$ cat config.mk
export PLATFORM = asap7
export DESIGN_NAME = offchip_link_arbiter
export DESIGN_NICKNAME = d
export VERILOG_FILES = /design/src/rtl/offchip_link_arbiter.sv
export SDC_FILE = /design/constraint.sdc
export NUM_CORES = 1
export LEC_CHECK = 0
export ABC_AREA = 0
export ABC_CLOCK_PERIOD_IN_PS = 820
export BUFFER_PORTS_ARGS = -buffer_cell BUFx2_ASAP7_75t_R
export CORE_MARGIN = 1
export CORE_UTILIZATION = 35
export CORNER = BC
export CTS_CLUSTER_DIAMETER = 15
export DETAILED_ROUTE_END_ITERATION = 10
export GPL_TIMING_DRIVEN = 0
export HOLD_SLACK_MARGIN = 10.0
export PLACE_DENSITY = 0.63
export SYNTH_ARGS = -nofsm -noshare
export SYNTH_HDL_FRONTEND = slang
export SYNTH_SLANG_ARGS = --single-unit
$ cat constraint.sdc
# times in ps, capacitances in fF
create_clock -name clk -period 820 [get_ports clk]
set_clock_uncertainty 15 [all_clocks]
set_input_delay 246 -clock clk [delete_from_list [all_inputs] [get_ports clk]]
set_output_delay 246 -clock clk [all_outputs]
set_load 2 [all_outputs]
$ cat src/rtl/offchip_link_arbiter.sv
`default_nettype none
// ============================================================================
// Module   : offchip_link_arbiter
// Brief    : Round-robin, burst-bounded arbiter sharing one byte link between
//            two producers, gated by a downstream nibble-slot credit counter.
// Revision : 1.0 - initial release
// ============================================================================
module offchip_link_arbiter #(
    parameter int CREDIT_MAX     = 8,
    parameter int SLOTS_PER_BYTE = 2,
    parameter int CREDIT_RET     = 4,
    parameter int BURST_MAX      = 4,
    parameter int CW             = 5
) (
    input  logic          clk,
    input  logic          rst,
    input  logic          req0_valid,
    input  logic [7:0]    req0_data,
    output logic          req0_ready,
    input  logic          req1_valid,
    input  logic [7:0]    req1_data,
    output logic          req1_ready,
    output logic [7:0]    link_data,
    output logic          link_valid,
    input  logic          link_ready,
    input  logic          credit_ret,
    output logic [CW-1:0] credit_cnt,
    output logic          grant_id,
    output logic          credit_stall,
    output logic          err_credit
);

    localparam int              c_bw        = $clog2(BURST_MAX + 1);
    localparam logic [c_bw-1:0] c_burst_max = c_bw'(BURST_MAX);
    localparam logic [CW:0]     c_slots     = (CW + 1)'(SLOTS_PER_BYTE);
    localparam logic [CW:0]     c_slots2    = (CW + 1)'(2 * SLOTS_PER_BYTE);
    localparam logic [CW:0]     c_ret       = (CW + 1)'(CREDIT_RET);
    localparam logic [CW:0]     c_max       = (CW + 1)'(CREDIT_MAX);

    typedef enum logic [0:0] {
        IDLE = 1'b0,
        SEND = 1'b1
    } state_t;

    state_t          state_q, state_d;
    logic [7:0]      link_data_q, link_data_d;
    logic            grant_id_q, grant_id_d;
    logic [CW-1:0]   credit_q, credit_d;
    logic            err_q, err_d;
    logic [c_bw-1:0] burst_q, burst_d;
    logic            rr_q, rr_d;

    logic            w_hs;
    logic            w_take;
    logic            w_sel;
    logic [CW:0]     w_credit_sum;

    always_comb begin
        state_d     = state_q;
        link_data_d = link_data_q;
        grant_id_d  = grant_id_q;
        credit_d    = credit_q;
        err_d       = err_q;
        burst_d     = burst_q;
        rr_d        = rr_q;
        w_take      = 1'b0;
        w_sel       = 1'b0;
        w_hs        = (state_q == SEND) & link_ready;

        // Send and return apply together; any overshoot saturates and is flagged.
        w_credit_sum = {1'b0, credit_q} - (w_hs ? c_slots : '0) + (credit_ret ? c_ret : '0);
        if (w_credit_sum > c_max) begin
            credit_d = c_max[CW-1:0];
            err_d    = 1'b1;
        end else begin
            credit_d = w_credit_sum[CW-1:0];
        end

        case (state_q)
            IDLE: begin
                w_sel = (req0_valid & req1_valid) ? rr_q : req1_valid;
                if ((req0_valid | req1_valid) && ({1'b0, credit_q} >= c_slots)) begin
                    w_take  = 1'b1;
                    burst_d = c_bw'(1);
                    state_d = SEND;
                end
            end
            SEND: begin
                w_sel = grant_id_q;
                if (link_ready) begin
                    // The byte still on the link has not been debited yet, so
                    // the next one needs two bytes' worth of credit.
                    if ((grant_id_q ? req1_valid : req0_valid) &&
                        (burst_q < c_burst_max) &&
                        ({1'b0, credit_q} >= c_slots2)) begin
                        w_take  = 1'b1;
                        burst_d = burst_q + c_bw'(1);
                    end else begin
                        rr_d    = ~grant_id_q;
                        burst_d = '0;
                        state_d = IDLE;
                    end
                end
            end
            default: state_d = IDLE;
        endcase

        if (w_take) begin
            link_data_d = w_sel ? req1_data : req0_data;
            grant_id_d  = w_sel;
        end
    end

    always_ff @(posedge clk) begin
        if (rst) begin
            state_q     <= IDLE;
            link_data_q <= '0;
            grant_id_q  <= 1'b0;
            credit_q    <= c_max[CW-1:0];
            err_q       <= 1'b0;
            burst_q     <= '0;
            rr_q        <= 1'b0;
        end else begin
            state_q     <= state_d;
            link_data_q <= link_data_d;
            grant_id_q  <= grant_id_d;
            credit_q    <= credit_d;
            err_q       <= err_d;
            burst_q     <= burst_d;
            rr_q        <= rr_d;
        end
    end

    // A byte offered during reset would be lost, so never acknowledge it.
    assign req0_ready   = w_take & ~w_sel & ~rst;
    assign req1_ready   = w_take &  w_sel & ~rst;
    assign link_valid   = (state_q == SEND);
    assign link_data    = link_data_q;
    assign grant_id     = grant_id_q;
    assign credit_cnt   = credit_q;
    assign err_credit   = err_q;
    assign credit_stall = (req0_valid | req1_valid) & ({1'b0, credit_q} < c_slots);

endmodule
`default_nettype wire

After elaboration in Yosys (flattened, before gate mapping)
Cells that the tools add are included.
- bits in registers: 20
- input bits: 22
- output and inout bits: 19
- add/subtract/negate cells: 3
- magnitude comparators: 5
- eq/ne operators: 2
- mux-type cells: 16
- bitwise logic cells: 13
- reductions and logical operators: 6
- operators with widths (kind ; count):
    3-bit two-way mux ; 4
    8-bit two-way mux ; 1
    1-bit bitwise AND ; 7
    6-bit by 3-bit adder with 6-bit output ; 1
    6-bit by 4-bit > comparator with 1-bit output, second input constant ; 1
    1-bit two-way mux ; 6
    1-bit one-hot mux with 2 select lines ; 3
    3-bit one-hot mux with 2 select lines ; 1
    5-bit by 2-bit subtractor with 6-bit output ; 1
    5-bit by 2-bit greater-or-equal comparator with 1-bit output, second input constant ; 1
    5-bit by 3-bit greater-or-equal comparator with 1-bit output, second input constant ; 1
    5-bit by 2-bit < comparator with 1-bit output, second input constant ; 1
    1-bit NOT ; 5
    2-bit inequality test, second input constant ; 2
    3-bit by 1-bit adder with 3-bit output, second input constant ; 1
    1-bit logical AND ; 3
    3-bit < comparator, second input constant ; 1
    3-bit AND reduction ; 1
    2-bit two-way mux ; 1
    2-bit AND reduction ; 1
    2-bit OR reduction ; 1
    1-bit bitwise OR ; 1

Logic depth before layout (Yosys ltp)
Gate-level depths: netlist of run 1.
- depth in word-level cells: 8
- gate-level depth with buffers: 7
- mapped depth without buffers: 7

Worst setup path before layout of run 1
OpenSTA, ideal clock, no wires.
- kind: input to output
- from: input req0_valid
- to: output req0_ready
- data arrival time: 357.4 ps
- data required time: 559.0 ps
- path slack: 201.6 ps
- cell stages on the path: 6
- buffers on the path: 1
- cells stage by stage: AND2x2 > AOI21x1 > OR4x1 > NAND2x1 > BUFx2 > AND3x1
- word-level cells in the longest chain between the ends: 8
- elaborated cells on any way between the ends: 15
- those cells by class: 7 x mux; 5 x bitwise; 3 x reduce/logical
- ends and longest elaborated chain (element ; RTL line ; text):
    start: declaration ; 17 ; input logic req0_valid,
    1-bit two-way mux ; 93 ; if ((grant_id_q ? req1_valid : req0_valid) &&
    1-bit logical AND ; 93 ;
    1-bit logical AND ; 94 ; (burst_q < c_burst_max) &&
    1-bit two-way mux ; 93 ;
    1-bit two-way mux ; 90 ; if (link_ready) begin
    1-bit one-hot mux with 2 select lines ; 79 ; case (state_q)
    1-bit bitwise AND (*) (2 in series) ; 135 ; assign req0_ready = w_take & ~w_sel & ~rst;
    end: declaration ; 19 ; output logic req0_ready,
Every way passes the cells marked *; elsewhere a longest branch is shown, timed or not.

Worst setup path after layout of run 1
- from: input req0_valid
- to: output req1_ready
- word-level cells in the longest chain between the ends: 8
- elaborated cells on any way between the ends: 14
- those cells by class: 7 x mux; 4 x bitwise; 3 x reduce/logical
- ends and longest elaborated chain (element ; RTL line ; text):
    1-bit two-way mux ; 93 ;
    1-bit logical AND ; 93 ;
    1-bit logical AND ; 94 ;
    1-bit two-way mux ; 93 ;
    1-bit two-way mux ; 90 ;
    1-bit one-hot mux with 2 select lines ; 79 ;
    1-bit bitwise AND (*) (2 in series) ; 136 ; assign req1_ready = w_take & w_sel & ~rst;
    end: declaration ; 22 ; output logic req1_ready,
Marked as above.

==> impl_metrics.toml, run 1 <==
[worst_setup_path]
worstSetupPathType = "input port to primary output"
critPathMostFrequentCell = "BUFx2"
cpPeakStageDelay_ps = 34
required_ps = 559
cp_slowest_cell = "OR4x1"
worstPathCellList = "BUFx2 > AND2x2 > AOI21x1 > OR4x1 > NAND2x1 > BUFx2 > AND3x1 > BUFx2"
critPathBufInv = 3
cp_data_arrival_time_ps = 392
end_kind = "primary output"
critical_path.top_delay_family = "simple AND/OR/NAND/NOR gates"
critPathMaxFanout = 10
cp-start-kind = "input port"

[logic_synthesis]
synth_compound_area_share_pct = 28.94
avgSynthCellArea_sq_um = 0.1271
syn-cell-area_sq_um = 16.27
synth_comb_area_leader = "compound AO/OA/AOI/OAI gates"
synth_cell_types = 32
synth-simple-area-share_pct = 19.89
synthCells = 128
async_flop_share_pct = 0
ys.flop_type = "DFFHQNx1"
yosys_warnings = 1
ys_ff_latch = 19
yosys.area_share.xor_xnor_pct = 4.032
synth_seq_area_share_pct = 34.05
yosys.area_share.adder_pct = 1.254

[global_routing]
grt_max_degree = 11
grt_usage_pct = 5.467
grt_pass1_wl_microns = 544
grt_pass1_vias = 1297
gr-total-overflow = 0

[timing]
tightestPinTransition_ps = 52.29
min_period_ps = 653.4
hold_ws_ps = 30.86
rsz0062_at_grt = "false"
maxSlewHeadroom_pct = 83.66
post-route-period-util_pct = 79.69
hold_viol = 0
setup_viol = 0
finalSetupTns_ps = 0
slew_violations = 0
fmax_mhz = 1530

[power]
p_comb_share_pct = 44.7
total_power_w = 0.0001165
cell_internal_pwr_w = 0.00007680
power.net_switching_w = 0.00003972
sequentialPowerShare_pct = 40.2
p_leak_nw = 12.38
clkPwrFrac_pct = 15.1
ir_drop_uv = 1027
powerDensity_nw_per_um2 = 5589
swShare_pct = 34.09

[cts]
cts_hold_buffers = 0
clk_latency_ps = 34
cts_num_sinks = 19
clock_path_buffers = 2
cts_tree = "built"
clockRootBuffer = "BUFx2"
cts_inserted_buffers = 3
cts_resized = 0
clkSlewWorstSetupHoldPaths_ps = 25
cts_htree_levels = 1
post_cts.repair.setup_buffers = 0

[run_status]
run_status = "finished, final reports clean"

[flow_run]
max_cap_viol_count = 0

[route]
drt-wirelength-per-cell_microns = 1.541
avgViaCountPerCell = 5.782
vias = 1272
antenna_left = 0
routed_wl_microns = 339
drc = 0
first_iter_violations = 26
firstDrtPassIters = 3

[layout]
area_growth_syn_to_layout_pct = 28.14
drive_gt1_share_pct = 50.58
diodes = 0
multiInputGateArea_sq_um = 8.806
num-fill-cells = 244
register_area_sq_um = 5.540
fin_nets = 196

[placement]
port_buffers = 39
gp_congestion = 0.5004
place_hpwl_microns = 275

[die]
dieArea_sq_um = 77.76
die_w_microns = 8.818
rows = 24
coreArea_sq_um = 43.74
ios = 41
initial_utilization_pct = 37.20
die_y_microns = 8.818

[hold_path]
hold_class = "flop to flop"
## through the flow
step	util, %	cells	instance area, sq um	setup slack, ps
finish	47.67	220	20.85	166.6
global route	47.67	220	20.85	162.0
CTS	47.67	220	20.85	166.8
detailed placement	47.00	216	20.56	167.1
global placement	47.00	216	20.56	168.0
floorplan	-	129	16.32	201.6
## cell usage in the layout (no fill, tap or decap), drive strengths merged, types with 3 or more instances in the layout
cell type  instances
BUF               49
INV               24
DFFHQN            19
OA211             12
AND2              11
AND3               9
AO221              8
AO21               5
NAND2              5
OA21               4
OR4                3
XNOR2              3
## area by class of cell
class                           count  area share, %
Multi-Input combinational cell     78          42.24
Sequential cell                    19          26.57
Timing Repair Buffer               39          13.64
Tap cell                           48          6.713
Inverter                           24          5.594
Buffer                              6          3.427
Clock buffer                        4          1.399
Tie cell                            2         0.4196
## sequential cells by signal, indices dropped and copies added (netlist names)
register and count:
err_credit 1, rr_q 1, grant_id 1, link_data 8, link_valid 1, burst_q 3, credit_cnt 4
## power groups by stage
stage / registers, W / logic, W / clock network, W
floorplan: 0.0000478 / 0.0000409 / 0
detailed placement: 0.0000482 / 0.0000524 / 0
CTS: 0.0000468 / 0.0000526 / 0.0000179
global route: 0.0000471 / 0.0000545 / 0.0000188
global placement: 0.0000482 / 0.0000520 / 0
finish: 0.0000468 / 0.0000521 / 0.0000176
## path summary, 6_finish.rpt
kind                 start       endpoint  slack, ps  cells after the start
max             req0_valid     req1_ready        167                      8
min reg2reg           rr_q           rr_q         31                      2
max reg2reg  credit_cnt[2]  credit_cnt[3]        575                      7
min                   rr_q           rr_q         31                      2
## cell families (layout without fill, tap and decap cells)
kind of cell,after synthesis,after routing
compound gates,38,38
simple gates,35,35
other cells,1,2
fa+ha+maj,1,1
buf+inv,30,73
xor+xnor,4,4
flops,19,19
## layer usage
| layer | global-route usage, % | up-vias | part of all wire [%] | wire, microns |
|---|---|---|---|---|
| M1 | - | 525 | - | - |
| M2 | 11.20 | 665 | 40 | 135 |
| M3 | 10.90 | 67 | 46 | 156 |
| M4 | 2.448 | 15 | 10 | 34 |
| M5 | 2.060 | 0 | 3.8 | 13 |
| M6 | 0 | 0 | 0 | 0 |
| M7 | 0 | - | 0 | 0 |
## worst min-delay path, stage by stage (launching register included)
cell	delay [ps]
DFFHQNx1	41
OAI21x1	6
AND3x1	12
## cell usage after synthesis, types with 2 or more instances
| library cell | count | area share, % |
|---|---|---|
| OR4x1 | 3 | 1.9 |
| AOI21x1 | 2 | 1.4 |
| XNOR2x2 | 3 | 3.0 |
| AO21x1 | 5 | 2.7 |
| OAI21x1 | 2 | 1.4 |
| OR2x2 | 2 | 1.1 |
| OA211x2 | 12 | 8.6 |
| BUFx2 | 3 | 1.3 |
| NAND2x1 | 4 | 2.2 |
| NOR2x1 | 2 | 1.1 |
| AO221x1 | 8 | 7.2 |
| DFFHQNx1 | 19 | 34 |
| OA21x2 | 4 | 2.5 |
| INVx1 | 22 | 5.9 |
| OR3x1 | 2 | 1.1 |
| AND3x1 | 9 | 4.8 |
| AND2x2 | 11 | 5.9 |
Note: power is estimated with default switching activity, not from simulation.
==> run 2: changes to the inputs <==
--- a/config.mk
+++ b/config.mk
@@ -5,8 +5,8 @@
 export SDC_FILE = /design/constraint.sdc
 export NUM_CORES = 1
 export LEC_CHECK = 0
-export ABC_AREA = 0
-export ABC_CLOCK_PERIOD_IN_PS = 820
+export ABC_AREA = 1
+export ABC_CLOCK_PERIOD_IN_PS = 570
 export BUFFER_PORTS_ARGS = -buffer_cell BUFx2_ASAP7_75t_R
 export CORE_MARGIN = 1
 export CORE_UTILIZATION = 35
==> constraint.sdc (replaced) <==
# times in ps, capacitances in fF
create_clock -name clk -period 570 [get_ports clk]
set_clock_uncertainty 15 [all_clocks]
set_input_delay 171 -clock clk [delete_from_list [all_inputs] [get_ports clk]]
set_output_delay 171 -clock clk [all_outputs]
set_load 2 [all_outputs]
==> impl_metrics.toml, run 2 <==
[timing]
slew_violations = 0
tightestPinTransition_ps = 69.02
finalSetupTns_ps = 0
rsz0062_at_grt = "false"
hold_viol = 0
post-route-period-util_pct = 88.45
maxSlewHeadroom_pct = 78.43
min_period_ps = 504.1
fmax_mhz = 1984
setup_viol = 0

[worst_setup_path]
cp-start-kind = "input port"
cp_data_arrival_time_ps = 318
regToRegSetupSlack_ps = 339
end_kind = "primary output"
critPathMaxFanout = 10
required_ps = 384
worstSetupPathType = "input port to primary output"

[route]
dr_wl_m4_microns = 30
routed_wl_microns = 382
avgViaCountPerCell = 5.313
firstDrtPassIters = 2
first_iter_violations = 28
m3_length_microns = 188
vias = 1530
drc = 0
drt-wirelength-per-cell_microns = 1.326
antenna_left = 0
drt-m2-wl_microns = 145

[logic_synthesis]
synthCells = 188
ys.flop_type = "DFFHQNx1"
yosysTopAreaCell = "DFFHQNx1"
yosys_warnings = 1
avgSynthCellArea_sq_um = 0.1200
syn-cell-area_sq_um = 22.56
synth_cell_types = 24
synthTopCellsByCount = "NAND2x1 (40), INVx1 (22), OAI21x1 (20)"
ys_ff_latch = 19
yosys-top-cells-area = "DFFHQNx1 (25%), NAND2x1 (16%), NAND3x1 (11%)"
synth.most_common_cell = "NAND2x1"
netlist.area_leader.share_pct = 24.56
async_flop_share_pct = 0
synth_seq_area_share_pct = 24.56

[layout]
fin_nets = 254
final_cell_area_sq_um = 27.44
final_common_cell = "BUFx2"
final_cell_mix = "BUFx2 (46), NAND2x1 (40), INVx1 (22), OAI21x1 (20)"
drive_gt1_share_pct = 32.17
diodes = 0
area_growth_syn_to_layout_pct = 21.66
largest_reg_flops = 8

[die]
initial_utilization_pct = 36.04
ios = 41
dieArea_sq_um = 100.5
rows = 29
die_y_microns = 10.03
die_w_microns = 10.03
coreArea_sq_um = 62.58

[global_routing]
grt_usage_pct = 4.996
grt_pass1_vias = 1576
grt_max_degree = 12
grt_pass1_wl_microns = 653
gr-total-overflow = 0

[cts]
clkSlewWorstSetupHoldPaths_ps = 25
clk_latency_ps = 34
cts_hold_buffers = 0
clockRootBuffer = "BUFx2"
cts_htree_levels = 1
clock_path_buffers = 2
cts_inserted_buffers = 3
cts_resized = 0
cts_num_sinks = 19
cts_tree = "built"
post_cts.repair.setup_buffers = 0

[placement]
gp_congestion = 0.5312
port_buffers = 37
placed_area_sq_um = 26.99
place_hpwl_microns = 326.5

[hold_path]
hold_class = "flop to flop"

[power]
ir_drop_uv = 1282
powerDensity_nw_per_um2 = 6950
sequentialPowerShare_pct = 32.7
power.net_switching_w = 0.00007532
cell_internal_pwr_w = 0.0001154
p_leak_nw = 16.68
clkPwrFrac_pct = 18.8
swShare_pct = 39.49
p_comb_share_pct = 48.6

[flow_run]
max_cap_viol_count = 0

[run_status]
run_status = "finished, final reports clean"
run 2: cells by family (layout without fill, tap and decap cells):
family	after synthesis	count (layout)	synth area share [%]
compound gates	38	38	19.59
xor+xnor	7	7	4.977
fa+ha+maj	1	1	0.9050
buf+inv	38	79	10.41
flops	19	19	24.56
other cells	1	2	0.1939
simple gates	84	84	39.37
run 2: cell type report:
| type | instances | area (sq um) |
|---|---|---|
| Buffer | 10 | 0.9623 |
| Clock buffer | 4 | 0.4520 |
| Fill cell | 356 | 35.14 |
| Inverter | 28 | 1.385 |
| Multi-Input combinational cell | 130 | 14.62 |
| Sequential cell | 19 | 5.540 |
| Tap cell | 58 | 1.691 |
| Tie cell | 2 | 0.08748 |
| Timing Repair Buffer | 37 | 2.697 |
run 2: power groups by stage:
stage          Sequential (W)  Combinational, W  Clock (W)
2_1_floorplan       0.0000641         0.0000786          0
6_report            0.0000623         0.0000926  0.0000358
5_1_grt             0.0000627         0.0000973  0.0000380
3_5_place_dp        0.0000644         0.0000936          0
4_1_cts             0.0000624         0.0000938  0.0000369
3_3_place_gp        0.0000643         0.0000933          0
run 2: worst paths after layout:
path              start            end  cells past startpoint
min reg2reg  err_credit     err_credit                      1
max reg2reg  link_valid  credit_cnt[3]                     10
min          err_credit     err_credit                      1
max          req0_valid     req0_ready                      8
run 2: layer usage:
metal  GRT usage, %  up-vias  share of wire [%]
M2            9.655      794                 38
M3            10.56       56                 49
M4            2.449       20                7.9
M5            1.574        0                4.7
M1                -      660                  -
M7                0        -                  0
M6                0        0                  0
run 2: through the flow:
stage / cells / setup WS [ps] / hold slack (ps) / util, % / power, W
2_1_floorplan: 189 / 108.3 / 20.23 / - / 0.0001426
3_3_place_gp: 284 / 64.24 / 21.08 / 43.13 / 0.0001576
3_5_place_dp: 284 / 64.68 / 21.39 / 43.13 / 0.0001580
4_1_cts: 288 / 64.37 / 22.17 / 43.85 / 0.0001931
5_1_grt: 288 / 59.23 / 23.73 / 43.85 / 0.0001979
6_report: 288 / 65.85 / 21.75 / 43.85 / 0.0001907
run 2: worst max-delay path, stage by stage:
cell and delay [ps]:
BUFx2 14, INVx1 8, NAND2x1 7, NAND2x1 23, NOR3x2 34, OAI21x1 28, NOR2x1 10, BUFx2 19
==> run 3: changes to the inputs <==
--- a/config.mk
+++ b/config.mk
@@ -13,7 +13,6 @@
 export CORNER = BC
 export CTS_CLUSTER_DIAMETER = 15
 export DETAILED_ROUTE_END_ITERATION = 10
-export GPL_TIMING_DRIVEN = 0
 export HOLD_SLACK_MARGIN = 10.0
 export PLACE_DENSITY = 0.63
 export SYNTH_ARGS = -nofsm -noshare
==> impl_metrics.toml, run 3 (synthesized netlist as in run 2, its figures left out) <==
[run_status]
run_status = "finished, final reports clean"

[timing]
fmax_mhz = 2002
setup_viol = 0
min_period_ps = 499.6
slew_violations = 0
post-route-period-util_pct = 87.65
worst_slack_ps = 70.41
hold_viol = 0
tightestPinTransition_ps = 79.17
rsz0062_at_grt = "false"
hold_ws_ps = 22.09
finalSetupTns_ps = 0
maxSlewHeadroom_pct = 75.26

[worst_setup_path]
cp-start-kind = "input port"
r2r_end = "credit_cnt[3]"
end_kind = "primary output"
cp_data_arrival_time_ps = 314
worstRegToRegCells = 9
reg2reg_from = "link_valid"
regToRegSetupSlack_ps = 318
critPathMaxFanout = 10
worstSetupPathType = "input port to primary output"
required_ps = 384

[route]
first_iter_violations = 20
firstDrtPassIters = 2
antenna_left = 0
avgViaCountPerCell = 5.249
m3_length_microns = 179
drc = 0
dr_wl_m4_microns = 33
drt-wirelength-per-cell_microns = 1.320
drt-m2-wl_microns = 140
routed_wl_microns = 371
vias = 1475
top_layer_used = "M5"

[placement]
place_worst_setup_slack_ps = 70.10
place_hpwl_microns = 320.9
port_buffers = 39
gp_congestion = 0.5491

[flow_run]
max_cap_viol_count = 0

[layout]
num-fill-cells = 347
area_growth_syn_to_layout_pct = 17.71
final_common_cell = "BUFx2"
final_cell_mix = "BUFx2 (43), NAND2x1 (40), INVx1 (22), OAI21x1 (20)"
final_util_pct = 42.43
drive_gt1_share_pct = 30.04
register_area_sq_um = 5.540
largest_reg_flops = 8
multiInputGateArea_sq_um = 14.62
diodes = 0
fin_nets = 247

[die]
rows = 29
die_y_microns = 10.03
coreArea_sq_um = 62.58
dieArea_sq_um = 100.5
die_w_microns = 10.03
initial_utilization_pct = 36.04
ios = 41

[hold_path]
min_from = "err_credit"
min_to = "err_credit"
hold_class = "flop to flop"
whs_path_depth = 1

[cts]
clk_latency_ps = 34
cts_num_sinks = 19
cts_htree_levels = 1
cts_hold_buffers = 0
cts_inserted_buffers = 3
cts_tree = "built"
post_cts.repair.setup_buffers = 0
clkSlewWorstSetupHoldPaths_ps = 25
clock_path_buffers = 2
cts_resized = 0
clockRootBuffer = "BUFx2"

[power]
powerDensity_nw_per_um2 = 6652
p_leak_nw = 15.66
total_power_w = 0.0001766
ir_drop_uv = 1282

[global_routing]
grt_pass1_vias = 1545
grt_pass1_wl_microns = 626
gr-total-overflow = 0
grt_max_degree = 15
grt_usage_pct = 4.830
[run 3: changes by cell type in the layout (fill, tap and decap cells not counted), sizes merged]
cell  previous run  this run
BUF             51        44
[run 3: stage by stage]
step	cells	area, sq um
floorplan	189	22.60
global route	281	26.55
detailed placement	277	26.26
finish	281	26.55
CTS	281	26.55
global placement	277	26.26
[run 3: cell type report]
| class | count | share of cell area [%] |
|---|---|---|
| multi-input cells | 130 | 55.08 |
| flip-flops and latches | 19 | 20.87 |
| repair buffers | 40 | 11.04 |
| well taps | 58 | 6.370 |
| inverters | 28 | 5.217 |
| clock buffers | 4 | 1.098 |
| tie cells | 2 | 0.3295 |
[run 3: per-layer routing]
layer	up-vias	global-route usage [%]
M5	0	1.532
M7	-	0
M4	20	2.653
M6	0	0
M3	59	10.09
M2	750	9.204
M1	646	-
[run 3: power by group]
group          internal, W  total (W)  switching (W)
registers        0.0000586  0.0000668     0.00000815
clock network   0.00000941  0.0000254      0.0000160
logic            0.0000347  0.0000844      0.0000497
[run 3: how the worst max path moves through the flow]
stage               start  slack (ps)         end
5_1_grt        req0_valid          65  req1_ready
6_report       req0_valid          70  req0_ready
3_3_place_gp   req0_valid          71  req1_ready
4_1_cts        req0_valid          70  req0_ready
2_1_floorplan  req0_valid         108  req0_ready
3_5_place_dp   req0_valid          70  req0_ready
[run 3: worst max-delay path: stages]
cell and delay, ps:
BUFx2 14, INVx1 8, NAND2x1 7, NAND2x1 22, NOR3x2 32, OAI21x1 27, NOR2x1 11, BUFx2 19
